### src/rtl/demux116_if.sv
// Bus bundle for the 1-to-16 demultiplexer: one input stream, sixteen output lanes,
// plus the sweep pointer and accepted-word counter for observation.
interface demux116_if #(
    parameter int WIDTH = 1
);
    logic [WIDTH-1:0]    in_data;
    logic [3:0]          in_sel;
    logic                in_valid;
    logic                in_ready;
    logic                mode;
    logic [16*WIDTH-1:0] out_data;
    logic [15:0]         out_valid;
    logic [15:0]         out_ready;
    logic [3:0]          ptr;
    logic [15:0]         count;

    modport master (
        output in_data, in_sel, in_valid, mode, out_ready,
        input  in_ready, out_data, out_valid, ptr, count
    );

    modport slave (
        input  in_data, in_sel, in_valid, mode, out_ready,
        output in_ready, out_data, out_valid, ptr, count
    );
endinterface

### src/rtl/demux116.sv
// Routes one input word per cycle into one of sixteen 1-deep lane registers,
// chosen either by in_sel or by an internal round-robin pointer.
module demux116 #(
    parameter int WIDTH    = 1,
    parameter bit SWEEP_EN = 1'b1
) (
    input  logic       clk,
    input  logic       rst_n,
    demux116_if.slave  bus
);
    // Handshake: a word moves on any edge where valid & ready were both high
    // beforehand; ready never depends on valid, and a stalled source holds its word.
    logic [15:0][WIDTH-1:0] lane_data_q;
    logic [15:0]            lane_valid_q;
    logic [3:0]             ptr_q;
    logic [15:0]            count_q;

    logic       eff_mode;
    logic [3:0] dst;
    logic       ready;
    logic       accept;

    always_comb begin
        eff_mode = SWEEP_EN && bus.mode;
        dst      = eff_mode ? ptr_q : bus.in_sel;
        // A full lane still accepts if it is being drained this cycle.
        ready    = ~lane_valid_q[dst] | bus.out_ready[dst];
        accept   = bus.in_valid & ready;
    end

    always_ff @(posedge clk or negedge rst_n) begin
        if (!rst_n) begin
            lane_data_q  <= '0;
            lane_valid_q <= '0;
            ptr_q        <= '0;
            count_q      <= '0;
        end else begin
            for (int k = 0; k < 16; k++) begin
                if (accept && (dst == 4'(k))) begin
                    lane_data_q[k]  <= bus.in_data;
                    lane_valid_q[k] <= 1'b1;
                end else if (lane_valid_q[k] && bus.out_ready[k]) begin
                    lane_valid_q[k] <= 1'b0;
                end
            end
            if (accept) begin
                count_q <= count_q + 16'd1;
                if (eff_mode) begin
                    ptr_q <= ptr_q + 4'd1;
                end
            end
        end
    end

    assign bus.in_ready  = ready;
    assign bus.out_data  = lane_data_q;
    assign bus.out_valid = lane_valid_q;
    assign bus.ptr       = ptr_q;
    assign bus.count     = count_q;
endmodule

### src/flat_wrapper.sv
// flat-port wrapper written by rule: the top's interface ports become plain ports
module demux116_flat 
#(
    parameter int WIDTH    = 1,
    parameter bit SWEEP_EN = 1'b1
)
  (clk, rst_n, bus_in_data, bus_in_sel, bus_in_valid, bus_mode, bus_out_ready, bus_in_ready, bus_out_data, bus_out_valid, bus_ptr, bus_count);
  demux116_if #(.WIDTH(WIDTH)) bus_i ();
  input  logic clk;
  input  logic rst_n;
  input wire logic [$bits(bus_i.in_data)-1:0] bus_in_data;
  input wire logic [$bits(bus_i.in_sel)-1:0] bus_in_sel;
  input wire logic [$bits(bus_i.in_valid)-1:0] bus_in_valid;
  input wire logic [$bits(bus_i.mode)-1:0] bus_mode;
  input wire logic [$bits(bus_i.out_ready)-1:0] bus_out_ready;
  output wire logic [$bits(bus_i.in_ready)-1:0] bus_in_ready;
  output wire logic [$bits(bus_i.out_data)-1:0] bus_out_data;
  output wire logic [$bits(bus_i.out_valid)-1:0] bus_out_valid;
  output wire logic [$bits(bus_i.ptr)-1:0] bus_ptr;
  output wire logic [$bits(bus_i.count)-1:0] bus_count;
  assign bus_i.in_data = bus_in_data;
  assign bus_i.in_sel = bus_in_sel;
  assign bus_i.in_valid = bus_in_valid;
  assign bus_i.mode = bus_mode;
  assign bus_i.out_ready = bus_out_ready;
  assign bus_in_ready = bus_i.in_ready;
  assign bus_out_data = bus_i.out_data;
  assign bus_out_valid = bus_i.out_valid;
  assign bus_ptr = bus_i.ptr;
  assign bus_count = bus_i.count;
  demux116 #(.WIDTH(WIDTH), .SWEEP_EN(SWEEP_EN)) u_core (.clk(clk), .rst_n(rst_n), .bus(bus_i));
endmodule
### config.mk
export PLATFORM = asap7
export DESIGN_NAME = demux116_flat
export DESIGN_NICKNAME = d
export VERILOG_FILES = /design/src/rtl/demux116_if.sv /design/src/rtl/demux116.sv /design/src/flat_wrapper.sv
export SDC_FILE = /design/constraint.sdc
export NUM_CORES = 1
export LEC_CHECK = 0
export BUFFER_PORTS_ARGS = -buffer_cell BUFx4_ASAP7_75t_R
export CORE_MARGIN = 1
export CORE_UTILIZATION = 45
export CORNER = BC
export DETAILED_ROUTE_END_ITERATION = 8
export PLACE_DENSITY = 0.66
export REMOVE_ABC_BUFFERS = 1
export SLEW_MARGIN = 5
export SYNTH_ARGS = -nofsm -noshare
export SYNTH_HDL_FRONTEND = slang
export SYNTH_SLANG_ARGS = --single-unit
### constraint.sdc
# times in ps, capacitances in fF
create_clock -name clk -period 370 [get_ports clk]
set_clock_uncertainty 20 [all_clocks]
set_input_delay 18.5 -clock clk [delete_from_list [all_inputs] [get_ports clk]]
set_output_delay 18.5 -clock clk [all_outputs]
set_load 2 [all_outputs]
[Word-level counts from Yosys, hierarchy flattened]
Index checks and enable logic that the tools add are counted.
Operators by class
  $add $sub $neg: 2
  $lt $le $gt $ge: 1
  eq/ne operators: 15
  muxes and demuxes: 37
  bitwise logic cells: 3
  reductions and logical operators: 50
Operators by type and width (count)
  1-bit two-way mux: 34
  4-bit == test (second input constant): 8
  1-bit logical AND: 32
  2-bit nonzero test: 16
  16-bit by 1-bit adder with 16-bit output (second input constant): 1
  4-bit by 3-bit == test with 1-bit output (second input constant): 4
  1-bit binary-select mux with 4-bit select: 2
  4-bit by 2-bit == test with 1-bit output (second input constant): 2
  4-bit by 5-bit < comparator with 1-bit output (second input constant): 1
  4-bit by 1-bit adder with 4-bit output (second input constant): 1
  4-bit by 1-bit == test with 1-bit output (second input constant): 1
  4-bit logical NOT: 1
  4-bit two-way mux: 1
  2-bit AND reduction: 1
  1-bit AND: 1
  1-bit inverter: 1
  1-bit OR: 1
Word-level totals
  flip-flop bits (word level): 52
  bits of input ports: 25
  output and inout bits: 53
  logic and storage cells: 142

[Longest topological paths before layout]
Gate-level depths: netlist of the first run.
  word-level depth: 8
  depth in mapped cells: 12
  depth with buffers taken out: 8

[Worst setup path after synthesis of the first run]
OpenSTA, ideal clock, no wires.
  path kind: register -> register
  start point: register u_core.ptr_q[0], in the netlist u_core.bus.ptr[0]
  end point: register u_core.ptr_q[3], in the netlist u_core.bus.ptr[3]
  setup time: 14.7 ps
  arrival time: 265.3 ps
  data required time: 335.3 ps
  path slack: 70.0 ps
  stages on the path, launching flop included: 11
  path buffers: 2
  period minus slack after synthesis: 300.0 ps
  path through: DFFASRHQNx1 -> INVx2 -> NAND2x1 -> BUFx2 -> AND3x1 -> OA33x2 -> AND5x1 -> OA31x2 -> BUFx3 -> AND3x1 -> XNOR2x2
Between the ends
  word-level cells in the longest chain between the ends: 7
  elaborated cells between the ends (all ways): 10
Ends and longest elaborated chain
  from (decl): line demux116.sv:15  | logic [3:0] ptr_q;
  from (signal assigned): line demux116.sv:49  | ptr_q <= ptr_q + 4'd1;
  4-bit two-way mux: line demux116.sv:25  | dst = eff_mode ? ptr_q : bus.in_sel;
  1-bit binary-select mux with 4-bit select: line demux116.sv:27  | ready = ~lane_valid_q[dst] | bus.out_ready[dst];
  1-bit two-way mux (implied by the code): line demux116.sv:27
  1-bit inverter: line demux116.sv:27
  1-bit OR: line demux116.sv:27
  1-bit AND: line demux116.sv:28  | accept = bus.in_valid & ready;
  2-bit AND reduction (no line)
Several ways; a longest one is shown, not always the timed one. The select of a mux whose other input is x is not followed.
A chain may end at the register's enable or synchronous reset.

[Final worst setup path of the first run]
  start point: register u_core.ptr_q[0], in the netlist u_core.bus.ptr[0]
  end point: register u_core.lane_valid_q[4], in the netlist u_core.bus.out_valid[4]
Between the ends
  word-level cells in the longest chain between the ends: 8
  elaborated cells between the ends (all ways): 12
Ends and longest elaborated chain
  4-bit two-way mux (*): line demux116.sv:25
  1-bit binary-select mux with 4-bit select: line demux116.sv:27
  1-bit two-way mux (implied by the code): line demux116.sv:27
  1-bit inverter: line demux116.sv:27
  1-bit OR: line demux116.sv:27
  1-bit AND: line demux116.sv:28
  1-bit logical AND (*): line demux116.sv:39  | if (accept && (dst == 4'(k))) begin
  1-bit two-way mux / 2-bit nonzero test (equally long branches)
  to (signal assigned): line demux116.sv:34  | lane_valid_q <= '0;
  to (signal, indexed assignment): line demux116.sv:41  | lane_valid_q[k] <= 1'b1;
  to (signal, indexed assignment): line demux116.sv:43  | lane_valid_q[k] <= 1'b0;
  to (decl): line demux116.sv:14  | logic [15:0] lane_valid_q;
Every way passes the cells marked *; elsewhere a longest branch is shown, timed or not. The select of a mux whose other input is x is not followed.

==> results of run 1 <==
-- final timing paths --
kind,startpoint,endpoint,slack (ps),depth (start not counted)
setup / recovery,u_core.bus.ptr[0],u_core.bus.out_valid[4],27,10
hold / removal,bus_mode,u_core.bus.ptr[0],4,4
setup reg to reg,u_core.bus.ptr[0],u_core.bus.out_valid[4],27,10
hold reg to reg,u_core.bus.count[15],u_core.bus.count[15],23,2
max in group asynchronous,rst_n,u_core.bus.out_data[3],278,3
min in group asynchronous,rst_n,u_core.bus.out_data[10],10,3
-- state kept, by name, indices dropped and copies added, names as in the netlist --
signal	flops
u_core.bus.out_valid	16
u_core.bus.out_data	16
u_core.bus.count	16
u_core.bus.ptr	4
-- what timing repair did --
action | CTS | global route
hold buffers | 68 | 0
setup buffers | 0 | 0
hold endpoints to repair | 84 | 0
-- final cells by class --
class / instances / area share, %
repair buffers: 148 / 19.5
tie cells: 52 / 3.39
inverters: 63 / 4.22
clock buffers: 8 / 1.02
flip-flops and latches: 52 / 29.4
multi-input cells: 246 / 39.2
well taps: 76 / 3.31
-- worst reg2reg max path, delay by kind of cell (launching register included) --
family,cells,stage delay [ps]
AND/OR/NAND/NOR,4,119
flip-flops,1,55
buffers and inverters,3,67
AO/OA/AOI/OAI,3,69
-- metrics by stage --
step                      total power [W]  utilization (%)  setup slack, ps  cells
after floorplan                  0.000721                -             43.8    413
after global placement           0.000920             56.8             45.1    569
after detailed placement         0.000924             56.8             40.1    569
after CTS                         0.00104             62.1             34.8    645
after global routing              0.00108             62.1             23.1    645
final                             0.00104             62.1             27.4    645
-- cells by family (layout without fill, tap and decap cells) --
family / Yosys count / count (layout) / synth area share, %
and+or+nand+nor: 141 / 141 / 25.7
AOI/OAI and AO/OA: 89 / 89 / 21.2
buffers and inverters: 80 / 219 / 8.55
DFF: 52 / 52 / 39.2
xor gates and xnor gates: 16 / 16 / 5.24
other: 1 / 52 / 0.0869
-- power groups by stage --
stage | Clock, W | Sequential, W | Combinational [W]
after floorplan | 0 | 0.000349 | 0.000372
after global placement | 0 | 0.000356 | 0.000564
after detailed placement | 0 | 0.000357 | 0.000567
after CTS | 0.000104 | 0.000351 | 0.000589
after global routing | 0.000108 | 0.000357 | 0.000612
final | 0.000101 | 0.000351 | 0.000587
-- layout by cell type (no fill, tap or decap) --
master	instances
TIEHIx1_ASAP7_75t_R	52
AOI211x1_ASAP7_75t_R	1
OA21x2_ASAP7_75t_R	19
BUFx4_ASAP7_75t_R	77
AO32x1_ASAP7_75t_R	3
OR3x1_ASAP7_75t_R	19
BUFx3_ASAP7_75t_R	3
AO221x1_ASAP7_75t_R	4
AO33x2_ASAP7_75t_R	1
OR2x2_ASAP7_75t_R	2
AOI221x1_ASAP7_75t_R	4
OA33x2_ASAP7_75t_R	1
INVx2_ASAP7_75t_R	2
NAND2x1_ASAP7_75t_R	26
AND5x1_ASAP7_75t_R	1
OR4x1_ASAP7_75t_R	11
NOR3x1_ASAP7_75t_R	2
BUFx2_ASAP7_75t_R	75
AND2x2_ASAP7_75t_R	14
OA31x2_ASAP7_75t_R	3
NOR2x1_ASAP7_75t_R	11
AND4x1_ASAP7_75t_R	5
NAND3x1_ASAP7_75t_R	2
XNOR2x1_ASAP7_75t_R	5
AND3x1_ASAP7_75t_R	45
AO31x2_ASAP7_75t_R	3
INVx1_ASAP7_75t_R	60
XNOR2x2_ASAP7_75t_R	11
INVx4_ASAP7_75t_R	1
BUFx8_ASAP7_75t_R	1
AO21x1_ASAP7_75t_R	24
AOI21x1_ASAP7_75t_R	2
AOI22x1_ASAP7_75t_R	1
OAI21x1_ASAP7_75t_R	23
OR5x1_ASAP7_75t_R	1
DFFASRHQNx1_ASAP7_75t_R	52
OR3x2_ASAP7_75t_R	2
-- metal layers --
layer | vias up | track usage (%) | share of wire (%)
M4 | 49 | 2.24 | 9.7
M2 | 2340 | 21.9 | 38
M3 | 292 | 18.4 | 49
M5 | 0 | 2.52 | 3.1
M6 | 0 | 0 | 0
M7 | - | 0 | 0
M1 | 1607 | - | -
==> impl_metrics.ini, run 1 <==
[run_status]
result_of_the_run = complete, no violations

[clock_network]
cts-buffers-inserted = 5
path_clk_slew_ps = 32
insertion_delay_ps = 43
clk_root_buffer_cell = BUFx2_ASAP7_75t_R
clock_path_buffers = 2
cts_sink_count = 52
cts_resized = 0
cts_tree = done
cts_htree_levels = 2

[synth]
netlist_instances = 379
syn-cell-area_um2 = 50.3
yosysWarnings = 1
synth.top_cells.by_area = DFFASRHQNx1_ASAP7_75t_R (39%), AND3x1_ASAP7_75t_R (7.8%), OAI21x1_ASAP7_75t_R (5.3%), INVx1_ASAP7_75t_R (5.2%), NAND2x1_ASAP7_75t_R (4.5%)
synth_top_cells_by_count = INVx1_ASAP7_75t_R (60), DFFASRHQNx1_ASAP7_75t_R (52), AND3x1_ASAP7_75t_R (45)
synthDominantCellAreaShare_pct = 39.2
postSynthAreaPerCell_um2 = 0.133
post_synth_num_cell_types = 36
synth.ff_latch_count = 52
async_reset_ff_share_pct = 100
synth-seq-area-share_pct = 39.2
dominantRegCellSynth = DFFASRHQNx1_ASAP7_75t_R
yosysMostFrequentCell = INVx1_ASAP7_75t_R
largest_area_contributor_in_the_netlist = DFFASRHQNx1_ASAP7_75t_R

[floorplanning]
initial_core_util_pct = 46.6
boundary_pin_count = 78
rows = 38
placeableCoreArea_um2 = 108
fp.dieArea_um2 = 158
floorplan.die.height_um = 12.6
fp.dieW_um = 12.6

[place]
place_congestion = 0.577
post_dp_cell_area_um2 = 61.4
dp_hpwl_um = 920
io_buf_count = 77

[routing]
drt_pre_antenna_iters = 4
m4RoutedLength_um = 118
m3WireLength_um = 589
detail-route-antenna-nets = 0
drt-total-wl_mm = 1.21
routed_via_density = 6.65
detailroute.via_count = 4288
drt_first_iter_violations = 106
wirelength_m2_um = 465
route.detailed.wl_per_inst_um = 1.88
drc = 0

[setup_path]
cell_repeated_most_along_the_worst_path = NAND2x1_ASAP7_75t_R
path_cells = INVx2 -> NAND2x1 -> AND3x1 -> OA33x2 -> AND5x1 -> OA31x2 -> BUFx3 -> NAND2x1 -> OAI21x1 -> BUFx2
critical_path.top_delay_family = simple AND/OR/NAND/NOR gates
slowest_stage = DFFASRHQNx1_ASAP7_75t_R
worstSetupPathType = reg -> reg
worst-path-buf-inv = 3
critical_path_peak_fanout = 19
setup.worst_path.start_class = flip-flop
endpoint_kind = flip-flop
critical_path_required_ps = 380
critical-path-max-stage-delay_ps = 55
timing.critical_path.arrival_ps = 353

[finish]
fill_cells = 605
area_added_between_synthesis_and_finish_pct = 33.3
n_antenna_cell = 0
finalNetCount = 593
finish.instance_area_um2 = 67.1
share_of_cells_above_drive_strength_1_pct = 37.8
multiInputGateArea_um2 = 26.3
ff_latch_area_um2 = 19.7

[sta]
layout_min_cycle_time_ps = 343
final_hold_violations = 0
setup_repair_after_global_routing_missed_its_margin = false
finalSetupViolations = 0
setup_tns_ps = 0
report.final.slew_viol_count = 0
worst_hold_slack_ps = 3.56
slew-limit-headroom_pct = 45.6
achievable-frequency_mhz = 2920
timing_worst_slew_pin_value_ps = 174
finalCritPeriodShare_pct = 92.6

[global_routing]
wire_length_of_the_first_global_routing_pass_mm = 1.94
grt_usage_pct = 9.23
grt_max_degree = 53
overflow = 0
vias_in_the_first_global_route = 3921

[pwr]
power.density_cell_area_nw_per_um2 = 15500
cellInternalPower_w = 0.000627
clkPwrFrac_pct = 9.7
max-vdd-ir-drop_uv = 6020
p_comb_share_pct = 56.5
power_switching_share_pct = 39.7
power.leakage_nw = 36.2
seqPwrFrac_pct = 33.8
total_switching_power_w = 0.000413

[run]
maximum_capacitance_violations = 0

[hold_path]
hold_path.class = in -> reg
(Power assumes the default switching activity.)
==> run 2, diff against run 1 <==
CORE_UTILIZATION = 55   (was 45)
PLACE_DENSITY = 0.79   (was 0.66)
==> run 2 against run 1 <==
  * Non-clock buffer count is 2 lower
  * Combinational power about the same
  * Sequential power about the same
  * Fmax is 2.8% higher
  * Worst hold slack lost 1.2 ps
  * Final area down 0.39%
  * Die area is 15% lower
  * Register-to-register slack improved by 15 ps
  * Clock-buffer cell count fell by 2
  * Global-route usage up 1.7 points
  * Worst setup slack improved by 9.2 ps
  * Clock power up 12%
==> impl_metrics.ini, run 2 (synthesis results as in run 1) <==
[run_status]
result_of_the_run = complete, no violations

[sta]
setup_repair_after_global_routing_missed_its_margin = false
slew-limit-headroom_pct = 45.6
final_hold_violations = 0
worst_hold_slack_ps = 2.34
timing_worst_slew_pin_value_ps = 174
achievable-frequency_mhz = 3000
finalCritPeriodShare_pct = 90.1
report.final.slew_viol_count = 0
finalSetupViolations = 0
setup_tns_ps = 0
layout_min_cycle_time_ps = 333

[global_routing]
grt_usage_pct = 10.9
overflow = 0
wire_length_of_the_first_global_routing_pass_mm = 1.91
vias_in_the_first_global_route = 3943
grt_max_degree = 53

[routing]
drt-total-wl_mm = 1.20
drt_first_iter_violations = 126
drt_pre_antenna_iters = 4
detailroute.via_count = 4287
route.detailed.wl_per_inst_um = 1.88
detail-route-antenna-nets = 0
drc = 0
routed_via_density = 6.73

[setup_path]
slowest_stage = DFFASRHQNx1_ASAP7_75t_R
endpoint_kind = output port
worstSetupPathType = reg -> out
worst_setup_path_startpoint = u_core.bus.ptr[0]
path_cells = INVx2 -> AND2x2 -> OR3x1 -> AO33x2 -> OR5x1 -> AND3x1 -> INVx1 -> BUFx4
setup.worst_path.start_class = flip-flop
timing.critical_path.arrival_ps = 295
critical_path.top_delay_family = simple AND/OR/NAND/NOR gates
timing.rr.start = u_core.bus.ptr[0]
critical_path_peak_fanout = 16
worst-path-buf-inv = 3
critical_path_required_ps = 332
critical-path-max-stage-delay_ps = 57

[clock_network]
cts_sink_count = 52
clock_path_buffers = 2
cts-buffers-inserted = 5
clk_root_buffer_cell = BUFx2_ASAP7_75t_R
cts_tree = done
cts_htree_levels = 2
insertion_delay_ps = 45
path_clk_slew_ps = 37
cts.repair_timing.setup_buffer_count = 0

[floorplanning]
fp.dieArea_um2 = 134
rows = 35
placeableCoreArea_um2 = 89.8
initial_core_util_pct = 56.0
fp.dieW_um = 11.6
boundary_pin_count = 78
floorplan.die.height_um = 11.6

[finish]
final_common_cell = BUFx4_ASAP7_75t_R
most_frequent_cells_in_the_layout = BUFx4_ASAP7_75t_R (77), BUFx2_ASAP7_75t_R (72), INVx1_ASAP7_75t_R (60)
ff_latch_area_um2 = 19.7
finish.cell_count_without_fillers = 637
multiInputGateArea_um2 = 26.3
n_antenna_cell = 0
fill_cells = 494
area_added_between_synthesis_and_finish_pct = 32.7
share_of_cells_above_drive_strength_1_pct = 37.6
finalNetCount = 591

[pwr]
power.density_cell_area_nw_per_um2 = 15700
power.leakage_nw = 36.2
max-vdd-ir-drop_uv = 4030
finalPower_w = 0.00105

[place]
place.detailed.instances = 562
place_congestion = 0.587
io_buf_count = 77
dp_hpwl_um = 880

[hold_path]
hold_path.class = in -> reg
worstHoldStart = bus_mode

[run]
maximum_capacitance_violations = 0
-- run 2: where the power goes --
group,switching [W],internal (W)
sequential,0.0000623,0.000290
combinational,0.000287,0.000298
clock,0.0000726,0.0000408
total,0.000421,0.000629
-- run 2: layout make-up --
class                      instances  share of cell area, %
clock buffer                       6                  0.895
multi-input combinational        246                   39.3
timing repair buffer             146                   19.3
tie                               52                   3.41
inverter                          63                   4.23
tap                               70                   3.06
sequential                        52                   29.5
clock inverter                     2                  0.240
-- run 2: worst register-to-register path, delay by kind of cell, from the launching register on --
kind | cells | stage delay [ps]
simple gates | 4 | 126
xor+xnor | 1 | 22
compound gates | 2 | 45
buf+inv | 2 | 44
flops | 1 | 57
-- run 2: path summary, 6_finish.rpt --
| path | endpoint | slack (ps) | cells after the start |
|---|---|---|---|
| hold / removal | u_core.bus.ptr[0] | 2 | 4 |
| min in group asynchronous | u_core.bus.out_data[14] | 10 | 3 |
| setup reg to reg | u_core.bus.count[6] | 43 | 9 |
| max in group asynchronous | u_core.bus.ptr[1] | 280 | 3 |
| hold reg to reg | u_core.bus.count[15] | 23 | 2 |
| setup / recovery | bus_in_ready | 37 | 8 |
-- run 2: metrics by stage --
| step | instance area, um^2 | utilization [%] | setup slack [ps] |
|---|---|---|---|
| detailed placement | 61.1 | 68.1 | 51.5 |
| global placement | 61.1 | 68.1 | 57.1 |
| floorplan | 51.1 | - | 43.8 |
| CTS | 66.7 | 74.3 | 40.1 |
| finish | 66.8 | 74.4 | 36.6 |
| global route | 66.8 | 74.4 | 27.9 |
-- run 2: routing by layer --
layer / track usage (%) / up-vias / share of wire [%] / wire length [um]
M7: 0 / - / 0 / 0
M6: 0 / 0 / 0 / 0
M5: 2.00 / 0 / 2.3 / 28
M4: 3.18 / 47 / 13 / 159
M3: 22.7 / 331 / 51 / 605
M2: 25.3 / 2306 / 34 / 403
M1: - / 1603 / - / -
-- run 2: repair_timing --
item / CTS / global route
resized for setup: 0 / 0
hold buffers: 66 / 1
endpoints found under the hold margin: 84 / 8
